--- src/rtl/bootloader_pkg.sv ---
// Shared CPU definitions: bootloader FSM encoding, bus/address defaults and
// the instruction opcodes a loaded program is built from.
package bootloader_pkg;

    localparam int unsigned ADDR_W_DEF = 4;
    localparam int unsigned DATA_W_DEF = 8;
    localparam int unsigned LOAD_BYTES = 2 ** ADDR_W_DEF;

    typedef enum logic [2:0] {
        ST_IDLE      = 3'd0,
        ST_WAIT_BYTE = 3'd1,
        ST_SET_ADDR  = 3'd2,
        ST_WRITE_RAM = 3'd3,
        ST_FINISH    = 3'd4
    } boot_state_e;

    // Instruction byte = {opcode, operand}
    localparam logic [3:0] OP_NOP     = 4'h0;
    localparam logic [3:0] OP_LOAD_IM = 4'h1;
    localparam logic [3:0] OP_ADD     = 4'h2;
    localparam logic [3:0] OP_OUT     = 4'hE;
    localparam logic [3:0] OP_HALT    = 4'hF;

    function automatic logic [7:0] make_instr(input logic [3:0] op, input logic [3:0] operand);
        return {op, operand};
    endfunction

endpackage

--- src/rtl/bootloader.sv ---
// Streams a program from the host link into RAM via the control unit's
// BOOT_OUT|MAR_READ and BOOT_OUT|RAM_READ steps while holding the CPU in reset.
module bootloader
    import bootloader_pkg::*;
#(
    parameter int unsigned ADDR_W = ADDR_W_DEF,
    parameter int unsigned DATA_W = DATA_W_DEF
) (
    input  logic              clk,
    input  logic              rst,
    input  logic              start,
    input  logic              abort,
    input  logic [DATA_W-1:0] in_data,
    input  logic              in_valid,
    output logic              in_ready,
    output logic              bootload_address,
    output logic              bootload_ram,
    output logic [DATA_W-1:0] boot_data,
    output logic              cpu_rst,
    output logic              busy,
    output logic              done,
    output logic [ADDR_W-1:0] load_addr
);

    localparam logic [ADDR_W-1:0] LAST_ADDR = '1;

    boot_state_e       state_q, state_d;
    logic [ADDR_W-1:0] addr_q,  addr_d;
    logic [DATA_W-1:0] data_q,  data_d;

    // Negedge so state lines up with the control step counter.
    always_ff @(negedge clk or posedge rst) begin
        if (rst) begin
            state_q <= ST_IDLE;
            addr_q  <= '0;
            data_q  <= '0;
        end else begin
            state_q <= state_d;
            addr_q  <= addr_d;
            data_q  <= data_d;
        end
    end

    always_comb begin
        state_d          = state_q;
        addr_d           = addr_q;
        data_d           = data_q;
        in_ready         = 1'b0;
        bootload_address = 1'b0;
        bootload_ram     = 1'b0;
        boot_data        = '0;
        done             = 1'b0;

        unique case (state_q)
            ST_IDLE: begin
                if (start && !abort) begin
                    state_d = ST_WAIT_BYTE;
                    addr_d  = '0;
                end
            end
            ST_WAIT_BYTE: begin
                in_ready = 1'b1;
                if (in_valid && !abort) begin
                    data_d  = in_data;
                    state_d = ST_SET_ADDR;
                end
            end
            ST_SET_ADDR: begin
                bootload_address = 1'b1;
                boot_data        = DATA_W'(addr_q);
                state_d          = ST_WRITE_RAM;
            end
            ST_WRITE_RAM: begin
                bootload_ram = 1'b1;
                boot_data    = data_q;
                if (addr_q == LAST_ADDR) begin
                    state_d = ST_FINISH;
                end else begin
                    addr_d  = addr_q + ADDR_W'(1);
                    state_d = ST_WAIT_BYTE;
                end
            end
            ST_FINISH: begin
                done    = !abort;
                addr_d  = '0;
                state_d = ST_IDLE;
            end
            default: begin
                state_d = ST_IDLE;
                addr_d  = '0;
            end
        endcase

        // Abort wins over any handshake or step; RAM contents are left alone.
        if (abort && (state_q != ST_IDLE)) begin
            state_d = ST_IDLE;
            addr_d  = '0;
        end
    end

    assign busy      = (state_q != ST_IDLE);
    assign cpu_rst   = busy;
    assign load_addr = addr_q;

endmodule

--- config.mk ---
export PLATFORM = ihp-sg13g2
export DESIGN_NAME = bootloader
export DESIGN_NICKNAME = d
export VERILOG_FILES = /design/src/rtl/bootloader_pkg.sv /design/src/rtl/bootloader.sv
export SDC_FILE = /design/constraint.sdc
export NUM_CORES = 1
export LEC_CHECK = 0
export ABC_AREA = 1
export BUFFER_PORTS_ARGS = -buffer_cell sg13g2_buf_4
export CAP_MARGIN = 20
export CORE_AREA = 18 18 81 84
export DETAILED_ROUTE_END_ITERATION = 12
export DIE_AREA = 0 0 99 102
export HOLD_SLACK_MARGIN = 0.02
export PLACE_DENSITY_LB_ADDON = 0.05
export SYNTH_ARGS = -nofsm -noshare
export SYNTH_HDL_FRONTEND = slang
export SYNTH_SLANG_ARGS = --single-unit
--- constraint.sdc ---
create_clock -name clk -period 1.75 [get_ports clk]
set_clock_uncertainty 0.2 [all_clocks]
set_input_delay 0.4375 -clock clk [delete_from_list [all_inputs] [get_ports clk]]
set_output_delay 0.4375 -clock clk [all_outputs]
set_load 0.05 [all_outputs]
== Word-level counts from Yosys, hierarchy flattened ==
Cells that the tools add are included.
Widths: inputs -> output; s select.

* Flip-flop bits (word level): 15
* Input bits: 13
* Logic and storage cells: 37

* $add $sub $neg: 1
* Reduce and logical (&&, ||, !) cells: 10
* Muxes and demuxes: 14
* Equality and inequality tests: 9

{| class="wikitable"
|+ Operator list
! cell !! count
|-
| $pmux 8 s2 || 1
|-
| $mux 3 || 4
|-
| $mux 4 || 3
|-
| $pmux 3 s4 || 1
|-
| $pmux 4 s3 || 1
|-
| $ne 3x3->1 const B || 3
|-
| $eq 3x2->1 const B || 2
|-
| $add 4x1->4 const B || 1
|-
| $eq 4x4->1 const B || 1
|-
| $mux 1 || 4
|-
| $reduce_and 2->1 || 2
|-
| $eq 3x1->1 const B || 1
|-
| $eq 3x3->1 const B || 1
|-
| $logic_and 1x1->1 || 3
|-
| $logic_not 3->1 || 1
|-
| $reduce_and 3->1 || 1
|-
| $reduce_bool 3->1 || 1
|-
| $ne 2x1->1 const B || 1
|-
| $reduce_or 2->1 || 1
|-
| $logic_not 1->1 || 1
|}

== Depth between registers and ports, before layout ==
Gate-level depths: netlist of the first run.

* Word-level depth: 5
* Depth in mapped cells: 7
* Depth with buffers taken out: 7

==> tab_implementation.tex, run 1 <==
\begin{tabular}{lr}
\hline
Metric & Value \\
\hline
\multicolumn{2}{l}{\textbf{Status}} \\
\quad Run status & finished, violations left \\
\quad Violations in the final reports & negative setup slack \\
\multicolumn{2}{l}{\textbf{Detailed routing}} \\
\quad Drc violations & 0 \\
\quad Average routed wire per standard cell & 20.7 um \\
\quad Via count & 1031 \\
\quad Antenna viol nets, final & 0 \\
\quad Detailed-routed wire length on Metal3 & 1730 um \\
\quad Metal2 WL & 2530 um \\
\quad Uppermost layer routed & Metal4 \\
\quad Detailed Routing Iterations Pass 1 & 4 \\
\quad Via-per-instance ratio & 4.80 \\
\quad Iter 0 DRT Violations & 58 \\
\quad Routed Wire Length & 4460 um \\
\quad Routed wl Metal4 & 193 um \\
\multicolumn{2}{l}{\textbf{Cells and area}} \\
\quad Cell area after layout & 0.00318 mm2 \\
\quad Leading cell types in the layout, fill and taps excluded & buf\_1, buf\_8, inv\_1, buf\_4, nand2\_1 \\
\quad Most frequent standard cell in the layout excluding fill and tap cells & buf\_1 \\
\quad Filler-free cell count of the finished design & 215 \\
\quad Number of nets in the layout & 229 \\
\quad Fraction of layout cells with a size suffix above 1 & 0.498 \\
\quad Synth-to-Final Area Change & 118\% \\
\quad Number of diodes & 0 \\
\multicolumn{2}{l}{\textbf{STA}} \\
\quad Worst Max-Slew Pin Slew & 0.173 ns \\
\quad Max-slew headroom & 0.931 \\
\quad Pins over their fanout limit & 0 \\
\quad Setup repair after global routing missed its margin & yes \\
\quad Final WS setup & -0.686 ns \\
\quad Finish-stage setup viols & 33 \\
\quad Final Hold Slack & 0.162 ns \\
\quad Number of hold violations in the final report & 0 \\
\quad Final-report max-slew violation count & 0 \\
\multicolumn{2}{l}{\textbf{Clock tree}} \\
\quad Number of hold buffers added after cts & 0 \\
\quad Clk Latency, worst-skew pair & 0.23 ns \\
\quad Clock tree from TritonCTS & done \\
\quad Clock Path Buffers & 2 \\
\quad CTS Root Cell & buf\_2 \\
\quad Maximum level of the CTS H-tree & 2 \\
\quad Clock-pin slew on the worst setup and hold paths & 0.03 ns \\
\quad CTS sink count & 15 \\
\quad Num CTS Buffers & 5 \\
\multicolumn{2}{l}{\textbf{Floorplanning}} \\
\quad Full die area & 0.0101 mm2 \\
\quad Count of inserted tapcells & 0 \\
\quad Starting density of the core & 0.364 \\
\quad Area of the core & 0.00401 mm2 \\
\quad Number of ports placed on the die boundary & 31 \\
\quad Standard-cell row count & 17 \\
\quad X dimension of the die & 99 um \\
\quad DIE HEIGHT & 102 um \\
\multicolumn{2}{l}{\textbf{Global route}} \\
\quad Total global-route track usage & 0.0696 \\
\quad Global-route wire length before repair & 7400 um \\
\quad GRT Residual Overflow & 0 \\
\quad Largest net degree at the start of global routing & 7 \\
\quad Initial antenna violation count & 0 \\
\quad Vias in the first global route & 1167 \\
\multicolumn{2}{l}{\textbf{Placed design}} \\
\quad Placer congestion estimate & 0.516 \\
\quad Number of buffers inserted by port buffering & 30 \\
\quad Dpl hpwl & 2850 um \\
\quad Total cell area at the placement stage & 0.00235 mm2 \\
\quad DP Cell Count & 174 \\
\quad DP Worst Slack & -0.478 ns \\
\multicolumn{2}{l}{\textbf{Critical path}} \\
\quad Startpoint type of the worst setup path & flop \\
\quad Required @ worst endpoint & 1.11 ns \\
\quad Crit path arrival time & 1.80 ns \\
\quad Capturing point of the worst reg2reg path & load\_addr[3] \\
\quad Largest incremental delay on the critical path & 0.20 ns \\
\quad Library cell appearing most often on the critical path & inv\_4 \\
\quad Setup slack, reg-to-reg & 0.03 ns \\
\quad Cell type of the slowest stage on the worst timing path & dfrbpq\_2 \\
\quad Sequence of cells on the critical path & inv\_4 > nand3\_1 > buf\_2 > inv\_4 > nand2\_2 > o21ai\_1 > buf\_4 \\
\quad R2R depth & 18 \\
\quad Critical Setup Path Class & reg2out \\
\quad Number of buffer and inverter stages on the critical path & 4 \\
\quad Family of cells with the greatest summed delay on the critical path & buffers and inverters \\
\quad CP Capture Type & output pin \\
\quad Worst flop-to-flop path startpoint & state\_q[1] \\
\quad Highest net fanout along the worst path & 6 \\
\multicolumn{2}{l}{\textbf{Synthesis}} \\
\quad Part of the Yosys area used for sequential elements & 0.504 \\
\quad Post-Syn Instances & 103 \\
\quad Number of warnings issued by yosys & 1 \\
\quad Syn\_nets & 116 \\
\quad Post-synthesis area per instance & 14.2 um2 \\
\quad \#FFs+latches synth & 15 \\
\quad Number of distinct library cells after synthesis & 21 \\
\quad Total standard cell area after synthesis & 0.00146 mm2 \\
\multicolumn{2}{l}{\textbf{Power and ir drop}} \\
\quad Largest vdd supply drop & 0.0140 V \\
\quad Power Density & 629 mW/mm2 \\
\quad Static Leakage & 93.1 nW \\
\multicolumn{2}{l}{\textbf{Min path}} \\
\quad Class of the tightest hold or removal check & reg2reg \\
\quad Worst Hold Path EP & data\_q[6] \\
\quad Worst hold start & data\_q[6] \\
\quad Hold Path Depth & 3 \\
\multicolumn{2}{l}{\textbf{Run}} \\
\quad Max Cap Violations & 0 \\
\hline
\end{tabular}
## sequential cells by signal, summed over array words and instances (netlist names)
register	flops
data_q	8
load_addr	4
state_q	3
## logic make-up after synthesis
kind of cell	count (synthesis)	synth area share
and+or+nand+nor	54	0.300
buffers and inverters	21	0.0908
DFF	15	0.504
AOI/OAI and AO/OA	9	0.0560
muxes	4	0.0498
## layer usage
layer | global-route usage | vias to the layer above
Metal1 | - | 553
Metal2 | 0.178 | 444
Metal3 | 0.101 | 34
Metal4 | 0.00799 | 0
Metal5 | 0 | -
## tightest hold or removal path, delay by kind of cell (launching register included)
| family | cells | cell delay, ns |
|---|---|---|
| AOI/OAI and AO/OA | 1 | 0.05 |
| buffers and inverters | 2 | 0.12 |
| DFF | 1 | 0.17 |
## area by class of cell
| class | instances | area, um2 |
|---|---|---|
| Inverter | 18 | 142 |
| Clock inverter | 16 | 87.1 |
| Fill cell | 167 | 833 |
| Sequential cell | 15 | 748 |
| Timing Repair Buffer | 94 | 1440 |
| Clock buffer | 5 | 45.4 |
| Multi-Input combinational cell | 67 | 713 |
## cell usage after synthesis
cell | count | area share
nand2_1 | 27 | 0.13
inv_1 | 17 | 0.063
dfrbpq_1 | 15 | 0.50
nor2_1 | 11 | 0.055
o21ai_1 | 5 | 0.031
a21oi_1 | 4 | 0.025
mux2_1 | 4 | 0.050
nand3_1 | 4 | 0.025
nand2b_1 | 2 | 0.012
nor2b_1 | 2 | 0.012
nor3_1 | 2 | 0.012
buf_1 | 1 | 0.0050
buf_4 | 1 | 0.010
inv_2 | 1 | 0.0050
inv_4 | 1 | 0.0075
nand2_2 | 1 | 0.0075
nand2b_2 | 1 | 0.010
nand3b_1 | 1 | 0.0087
nor2b_2 | 1 | 0.0087
nor4_1 | 1 | 0.0075
or2_1 | 1 | 0.0062
## stage by stage
step	power, mW	util	setup TNS (ns)
global placement	1.42	0.586	-13.08
detailed placement	1.43	0.586	-13.64
global route	2.12	0.792	-13.83
CTS	1.95	0.795	-13.90
floorplan	1.15	-	-10.33
finish	2.00	0.792	-12.52
## timing repair
action,4_1_cts,5_1_grt
hold endpoints to repair,0,0
pin swaps,11,6
setup endpoints to repair,33,33
gates resized for setup,57,18
setup buffers,35,8
## worst max path at each step
stage	endpoint	depth (start not counted)	start
floorplan	boot_data[0]	4	state_q[1]
global placement	boot_data[0]	7	state_q[2]
detailed placement	boot_data[2]	4	state_q[2]
CTS	boot_data[2]	7	state_q[2]
global route	boot_data[2]	7	state_q[2]
finish	boot_data[2]	7	state_q[2]
## report_power, final
group	total [mW]	internal [mW]	switching [mW]
clock	0.219	0.0851	0.134
combinational	1.10	0.578	0.523
sequential	0.680	0.636	0.0448
(Power assumes the default switching activity.)
==> run 2: changes to the inputs <==
- CTS_BUF_LIST: not set -> sg13g2_buf_16
- SETUP_SLACK_MARGIN: not set -> 0.2
==> run 2 against run 1 <==
Net effect: the flow still finishes with violations (negative setup slack); combinational power decreased by 12%; first-iteration DRC count is 76% higher; power grew 15%; non-clock buffer count fell by 7; clock power increased to 2.9 times the previous value; register-to-register slack better by 0.35 ns; sequential power about the same; worst setup slack got worse by 0.044 ns; critical path type unchanged; largest cell class unchanged; largest power group unchanged; highest routed layer unchanged.
==> tab_implementation.tex, run 2 (same netlist as run 1, synthesis figures left out) <==
\begin{tabular}{lr}
\hline
Metric & Value \\
\hline
\multicolumn{2}{l}{\textbf{Clock tree}} \\
\quad Clock tree from TritonCTS & done \\
\quad Clk Latency, worst-skew pair & 0.18 ns (-0.05 ns) \\
\quad Maximum level of the CTS H-tree & 2 (unchanged) \\
\quad CTS sink count & 15 (unchanged) \\
\quad Number of hold buffers added after cts & 0 (unchanged) \\
\quad Clock Path Buffers & 2 (unchanged) \\
\quad CTS Root Cell & buf\_16 \\
\quad Clock-pin slew on the worst setup and hold paths & 0.03 ns (about the same) \\
\quad Num CTS Buffers & 5 (unchanged) \\
\multicolumn{2}{l}{\textbf{Global route}} \\
\quad Largest net degree at the start of global routing & 8 (+1) \\
\quad GRT Residual Overflow & 0 (unchanged) \\
\quad Global-route wire length before repair & 6830 um (-7.7\%) \\
\quad Total global-route track usage & 0.0650 (-0.00459) \\
\quad Initial antenna violation count & 0 (unchanged) \\
\quad Vias in the first global route & 1057 (-9.4\%) \\
\multicolumn{2}{l}{\textbf{Critical path}} \\
\quad Number of buffer and inverter stages on the critical path & 1 (-3) \\
\quad Cell type of the slowest stage on the worst timing path & dfrbpq\_2 \\
\quad Crit path arrival time & 1.84 ns (+0.04 ns) \\
\quad Family of cells with the greatest summed delay on the critical path & simple AND/OR/NAND/NOR gates \\
\quad Required @ worst endpoint & 1.11 ns (about the same) \\
\quad CP Capture Type & output pin \\
\quad Highest net fanout along the worst path & 6 (unchanged) \\
\quad Startpoint type of the worst setup path & flop \\
\quad Largest incremental delay on the critical path & 0.19 ns (about the same) \\
\quad Critical Setup Path Class & reg2out \\
\quad Sequence of cells on the critical path & nor2\_1 > nand2\_2 > o21ai\_1 > buf\_4 \\
\multicolumn{2}{l}{\textbf{Floorplanning}} \\
\quad Standard-cell row count & 17 (unchanged) \\
\quad Count of inserted tapcells & 0 (unchanged) \\
\quad Full die area & 0.0101 mm2 (unchanged) \\
\quad Number of ports placed on the die boundary & 31 (unchanged) \\
\quad X dimension of the die & 99 um (unchanged) \\
\quad Area of the core & 0.00401 mm2 (unchanged) \\
\quad Starting density of the core & 0.364 (unchanged) \\
\quad DIE HEIGHT & 102 um (unchanged) \\
\multicolumn{2}{l}{\textbf{Min path}} \\
\quad Class of the tightest hold or removal check & reg2reg \\
\multicolumn{2}{l}{\textbf{STA}} \\
\quad Finish-stage setup viols & 33 (unchanged) \\
\quad Final WS setup & -0.730 ns (-0.0436 ns) \\
\quad Max-slew headroom & 0.934 (+0.00252) \\
\quad Pins over their fanout limit & 0 (unchanged) \\
\quad Sum of negative setup slack & -13.20 ns (-0.679 ns) \\
\quad Final-report max-slew violation count & 0 (unchanged) \\
\quad Worst Max-Slew Pin Slew & 0.167 ns (-0.00633 ns) \\
\quad Number of hold violations in the final report & 0 (unchanged) \\
\quad Setup repair after global routing missed its margin & yes \\
\quad Final Hold Slack & 0.172 ns (+0.0101 ns) \\
\multicolumn{2}{l}{\textbf{Detailed routing}} \\
\quad Metal2 WL & 2550 um (+0.55\%) \\
\quad Detailed Routing Iterations Pass 1 & 4 (unchanged) \\
\quad Detailed-routed wire length on Metal3 & 1730 um (-0.35\%) \\
\quad Antenna viol nets, final & 0 (unchanged) \\
\quad Drc violations & 0 (unchanged) \\
\quad Via-per-instance ratio & 4.94 (+3.0\%) \\
\quad Routed Wire Length & 4520 um (+1.4\%) \\
\quad Via count & 1027 (-0.39\%) \\
\quad Iter 0 DRT Violations & 102 (+76\%) \\
\quad Routed wl Metal4 & 246 um (+27\%) \\
\quad Average routed wire per standard cell & 21.7 um (+4.8\%) \\
\multicolumn{2}{l}{\textbf{Power and ir drop}} \\
\quad Power Density & 689 mW/mm2 (+9.4\%) \\
\quad Switch Pwr & 738 uW (+5.2\%) \\
\quad Static Leakage & 89.7 nW (-3.7\%) \\
\quad Net Sw Frac & 0.322 (-0.0288) \\
\quad Clock share of power & 0.280 (+0.171) \\
\quad Total power consumption of the routed design & 2.29 mW (+15\%) \\
\quad Cell internal pwr & 1.55 mW (+20\%) \\
\quad Largest vdd supply drop & 0.00465 V (-67\%) \\
\quad Relative contribution of sequential cells to total power & 0.297 (-0.043) \\
\quad Comb pwr share & 0.423 (-0.127) \\
\multicolumn{2}{l}{\textbf{Cells and area}} \\
\quad Register name with the most flops & data\_q \\
\quad Final core utilization & 0.829 (+0.0371) \\
\quad Flip-flop count of the largest register, all copies and words added & 8 (unchanged) \\
\quad Number of diodes & 0 (unchanged) \\
\quad Most frequent standard cell in the layout excluding fill and tap cells & buf\_1 \\
\quad Synth-to-Final Area Change & 128\% \\
\quad Fraction of layout cells with a size suffix above 1 & 0.524 (+0.0264) \\
\quad Leading cell types in the layout, fill and taps excluded & buf\_1, inv\_1, nand2\_2, buf\_4, buf\_8 \\
\quad Number of nets in the layout & 222 (-3.1\%) \\
\multicolumn{2}{l}{\textbf{Status}} \\
\quad Run status & finished, violations left \\
\quad Violations in the final reports & negative setup slack \\
\multicolumn{2}{l}{\textbf{Placed design}} \\
\quad Placer congestion estimate & 0.516 (+0.14\%) \\
\quad DP Worst Slack & -0.483 ns (-0.00507 ns) \\
\quad Dpl hpwl & 2890 um (+1.5\%) \\
\quad Number of buffers inserted by port buffering & 30 (unchanged) \\
\multicolumn{2}{l}{\textbf{Run}} \\
\quad Max Cap Violations & 0 (unchanged) \\
\hline
\end{tabular}
==> run 2: cell count changes in the layout (fill, tap and decap cells not counted), moves of 2 or more <==
| cell | delta |
|---|---|
| buf_1 | -2 |
| buf_16 | +8 |
| nand2_2 | +9 |
| nand2_1 | -9 |
| buf_2 | -7 |
| inv_4 | -3 |
| buf_8 | -11 |
| buf_4 | +5 |
==> run 2: layer usage <==
| metal | track usage | up-vias | share of wire |
|---|---|---|---|
| Metal1 | - | 539 | - |
| Metal2 | 0.173 | 457 | 0.56 |
| Metal3 | 0.0914 | 31 | 0.38 |
| Metal4 | 0.00423 | 0 | 0.054 |
| Metal5 | 0 | - | 0 |
==> run 2: layout make-up <==
| cell class | count | area (um2) |
|---|---|---|
| inverters | 18 | 169 |
| flip-flops and latches | 15 | 748 |
| repair buffers | 87 | 1360 |
| fillers | 152 | 684 |
| clock buffers | 5 | 227 |
| multi-input cells | 67 | 737 |
| clock inverters | 16 | 87.1 |
==> run 2: worst paths after layout <==
kind | from | endpoint | slack [ns] | cells after the start
setup / recovery | state_q[0] | boot_data[1] | -0.73 | 4
hold / removal | data_q[4] | data_q[4] | 0.17 | 3
setup reg to reg | state_q[2] | load_addr[3] | 0.38 | 12
hold reg to reg | data_q[4] | data_q[4] | 0.17 | 3
max in group asynchronous | rst | load_addr[0] | 0.13 | 3
min in group asynchronous | rst | load_addr[1] | 1.19 | 3
==> run 2: timing repair <==
| item | CTS | global route |
|---|---|---|
| setup buffers | 9 | 7 |
| endpoints found under the setup margin | 48 | 46 |
| hold endpoints to repair | 0 | 0 |
| pin swaps | 9 | 8 |
| gates resized for setup | 43 | 17 |
==> run 2: power groups by stage <==
stage	registers [mW]	logic, mW	clock network [mW]
global route	0.690	1.03	0.679
CTS	0.679	0.904	0.632
floorplan	0.687	0.423	0.0390
global placement	0.675	0.715	0.0390
finish	0.681	0.968	0.642
detailed placement	0.678	0.724	0.0390
==> run 2: worst register-to-register path, stage by stage, from the launching register on <==
cell and delay, ns:
dfrbpq_2 0.19, inv_4 0.03, nand3_1 0.11, buf_8 0.11, buf_1 0.08, buf_8 0.08, buf_1 0.07, nor2b_2 0.07
nand2_2 0.06, nand3_1 0.05, buf_4 0.11, nand2_2 0.05, nand2_2 0.03
==> run 2: per-stage QoR <==
step / instances / instance area, um2
global placement: 172 / 2410
floorplan: 103 / 1620
CTS: 201 / 3190
detailed placement: 172 / 2410
global route: 208 / 3330
finish: 208 / 3330
==> run 3: changes to the inputs <==
--- a/constraint.sdc
+++ b/constraint.sdc
@@ -3,3 +3,3 @@
 set_input_delay 0.4375 -clock clk [delete_from_list [all_inputs] [get_ports clk]]
 set_output_delay 0.4375 -clock clk [all_outputs]
-set_load 0.05 [all_outputs]
+set_load 0.01 [all_outputs]
==> run 3 against run 2 <==
Net effect: the flow still finishes with violations (negative setup slack); register-to-register slack lost 0.10 ns; clock power shrank 3%; worst setup slack gained 0.11 ns; die area is the same; sequential power shrank 1%; critical path depth is the same.
==> tab_implementation.tex, run 3 (same netlist as run 1, synthesis figures left out) <==
\begin{tabular}{lr}
\hline
Metric & Value \\
\hline
\multicolumn{2}{l}{\textbf{Status}} \\
\quad Run status & finished, violations left \\
\quad Violations in the final reports & negative setup slack \\
\multicolumn{2}{l}{\textbf{Critical path}} \\
\quad Crit path arrival time & 1.73 ns (-0.11 ns) \\
\quad Setup slack, reg-to-reg & 0.28 ns (-0.10 ns) \\
\quad Worst flop-to-flop path startpoint & state\_q[2] \\
\quad R2R depth & 13 (+1) \\
\quad Capturing point of the worst reg2reg path & state\_q[0] \\
\quad Required @ worst endpoint & 1.11 ns (about the same) \\
\quad Critical Setup Path Class & reg2out \\
\quad Highest net fanout along the worst path & 6 (unchanged) \\
\quad CP Capture Type & output pin \\
\quad Startpoint type of the worst setup path & flop \\
\multicolumn{2}{l}{\textbf{Clock tree}} \\
\quad Number of hold buffers added after cts & 0 (unchanged) \\
\quad Clk Latency, worst-skew pair & 0.18 ns (about the same) \\
\quad Clock tree from TritonCTS & done \\
\quad Maximum level of the CTS H-tree & 2 (unchanged) \\
\quad Num CTS Buffers & 5 (unchanged) \\
\quad Clock-pin slew on the worst setup and hold paths & 0.03 ns (about the same) \\
\quad CTS Root Cell & buf\_16 \\
\quad Clock Path Buffers & 2 (unchanged) \\
\quad CTS sink count & 15 (unchanged) \\
\multicolumn{2}{l}{\textbf{Placed design}} \\
\quad DP Cell Count & 173 (+0.58\%) \\
\quad DP Worst Slack & -0.440 ns (+0.0422 ns) \\
\quad Placer congestion estimate & 0.474 (-8.1\%) \\
\quad Number of buffers inserted by port buffering & 30 (unchanged) \\
\quad Dpl hpwl & 2700 um (-6.4\%) \\
\quad Total cell area at the placement stage & 0.00236 mm2 (-2.1\%) \\
\multicolumn{2}{l}{\textbf{Power and ir drop}} \\
\quad Total power consumption of the routed design & 2.12 mW (-7.5\%) \\
\quad Cell internal pwr & 1.55 mW (-0.47\%) \\
\quad Switch Pwr & 574 uW (-22\%) \\
\quad Largest vdd supply drop & 0.00954 V (+110\%) \\
\quad Power Density & 660 mW/mm2 (-4.2\%) \\
\quad Clock share of power & 0.294 (+0.014) \\
\quad Static Leakage & 92.8 nW (+3.4\%) \\
\quad Comb pwr share & 0.389 (-0.034) \\
\quad Relative contribution of sequential cells to total power & 0.317 (+0.020) \\
\quad Net Sw Frac & 0.271 (-0.0512) \\
\multicolumn{2}{l}{\textbf{STA}} \\
\quad Final WS setup & -0.621 ns (+0.109 ns) \\
\quad Number of hold violations in the final report & 0 (unchanged) \\
\quad Setup repair after global routing missed its margin & yes \\
\quad Final Hold Slack & 0.163 ns (-0.00862 ns) \\
\quad Final-report max-slew violation count & 0 (unchanged) \\
\quad Pins over their fanout limit & 0 (unchanged) \\
\quad Max-slew headroom & 0.923 (-0.0102) \\
\quad Sum of negative setup slack & -11.86 ns (+1.33 ns) \\
\quad Worst Max-Slew Pin Slew & 0.192 ns (+0.0255 ns) \\
\quad Finish-stage setup viols & 33 (unchanged) \\
\multicolumn{2}{l}{\textbf{Cells and area}} \\
\quad Cell area after layout & 0.00321 mm2 (-3.4\%) \\
\quad Number of fill cells in the layout & 155 (+2.0\%) \\
\quad Final core utilization & 0.801 (-0.0285) \\
\quad Number of diodes & 0 (unchanged) \\
\quad Filler-free cell count of the finished design & 210 (+0.96\%) \\
\quad Leading cell types in the layout, fill and taps excluded & buf\_1, inv\_1, buf\_4, buf\_8, nand2\_2 \\
\quad Fraction of layout cells with a size suffix above 1 & 0.500 (-0.0240) \\
\quad Number of nets in the layout & 224 (+0.90\%) \\
\quad Flip-flop count of the largest register, all copies and words added & 8 (unchanged) \\
\quad Most frequent standard cell in the layout excluding fill and tap cells & buf\_1 \\
\quad Register name with the most flops & data\_q \\
\quad Flip-flop and latch area & 748 um2 (unchanged) \\
\quad Synth-to-Final Area Change & 120\% \\
\quad Area taken by multi-input logic gates & 717 um2 (-2.7\%) \\
\multicolumn{2}{l}{\textbf{Floorplanning}} \\
\quad Starting density of the core & 0.364 (unchanged) \\
\quad Count of inserted tapcells & 0 (unchanged) \\
\quad X dimension of the die & 99 um (unchanged) \\
\quad Standard-cell row count & 17 (unchanged) \\
\quad DIE HEIGHT & 102 um (unchanged) \\
\quad Full die area & 0.0101 mm2 (unchanged) \\
\quad Area of the core & 0.00401 mm2 (unchanged) \\
\quad Number of ports placed on the die boundary & 31 (unchanged) \\
\multicolumn{2}{l}{\textbf{Detailed routing}} \\
\quad Average routed wire per standard cell & 19.5 um (-11\%) \\
\quad Antenna viol nets, final & 0 (unchanged) \\
\quad Detailed-routed wire length on Metal3 & 1370 um (-21\%) \\
\quad Metal2 WL & 2540 um (-0.47\%) \\
\quad Iter 0 DRT Violations & 62 (-39\%) \\
\quad Via count & 967 (-5.8\%) \\
\quad Via-per-instance ratio & 4.60 (-6.7\%) \\
\quad Drc violations & 0 (unchanged) \\
\quad Routed Wire Length & 4090 um (-9.7\%) \\
\quad Detailed Routing Iterations Pass 1 & 4 (unchanged) \\
\quad Routed wl Metal4 & 178 um (-28\%) \\
\multicolumn{2}{l}{\textbf{Global route}} \\
\quad Vias in the first global route & 1021 (-3.4\%) \\
\quad Total global-route track usage & 0.0608 (-0.00417) \\
\quad Initial antenna violation count & 0 (unchanged) \\
\quad GRT Residual Overflow & 0 (unchanged) \\
\quad Global-route wire length before repair & 6500 um (-4.8\%) \\
\quad Largest net degree at the start of global routing & 8 (unchanged) \\
\multicolumn{2}{l}{\textbf{Min path}} \\
\quad Worst hold start & data\_q[5] \\
\quad Worst Hold Path EP & data\_q[5] \\
\quad Hold Path Depth & 3 (unchanged) \\
\quad Class of the tightest hold or removal check & reg2reg \\
\multicolumn{2}{l}{\textbf{Run}} \\
\quad Max Cap Violations & 0 (unchanged) \\
\hline
\end{tabular}
-- run 3: cell count changes in the layout (fill, tap and decap cells not counted), sizes merged --
cell	previous run	this run
buf	92	94
-- run 3: what timing repair did --
action                     in CTS  in global routing
setup endpoints to repair      48                 48
cloned                          0                  0
pin swaps                       6                  6
gates resized for setup        40                 16
setup buffers                  11                  6
-- run 3: per-layer routing --
metal   up-vias  global-route usage  part of all wire
Metal1      546                   -                 -
Metal2      394               0.174              0.62
Metal3       27              0.0792              0.34
Metal4        0                   0             0.044
Metal5        -                   0                 0
-- run 3: how the worst max path moves through the flow --
| stage | cells after the start | to | slack (ns) | start |
|---|---|---|---|---|
| after floorplan | 5 | boot_data[0] | -0.38 | state_q[2] |
| after global placement | 7 | data_q[4] | -0.42 | abort |
| after detailed placement | 6 | data_q[5] | -0.44 | abort |
| after CTS | 6 | boot_data[0] | -0.60 | state_q[2] |
| after global routing | 6 | boot_data[0] | -0.69 | state_q[2] |
| final | 4 | boot_data[0] | -0.62 | state_q[2] |
-- run 3: final cells by class --
| cell class | instances | share of cell area |
|---|---|---|
| clock inverters | 16 | 0.0271 |
| flip-flops and latches | 15 | 0.233 |
| repair buffers | 89 | 0.398 |
| multi-input cells | 67 | 0.223 |
| inverters | 18 | 0.0486 |
| clock buffers | 5 | 0.0706 |
-- run 3: worst max-delay path, cell delays in order, from the launching register on --
cell	delay (ns)
dfrbpq_2	0.19
nor2_2	0.07
nand2_2	0.12
o21ai_1	0.16
buf_4	0.14
-- run 3: power groups by stage --
stage                     Sequential [mW]  Clock [mW]  Combinational [mW]
after floorplan                     0.671      0.0390               0.268
after global placement              0.667      0.0390               0.562
after detailed placement            0.671      0.0390               0.571
after CTS                           0.674       0.622               0.729
after global routing                0.681       0.661               0.898
final                               0.673       0.623               0.825
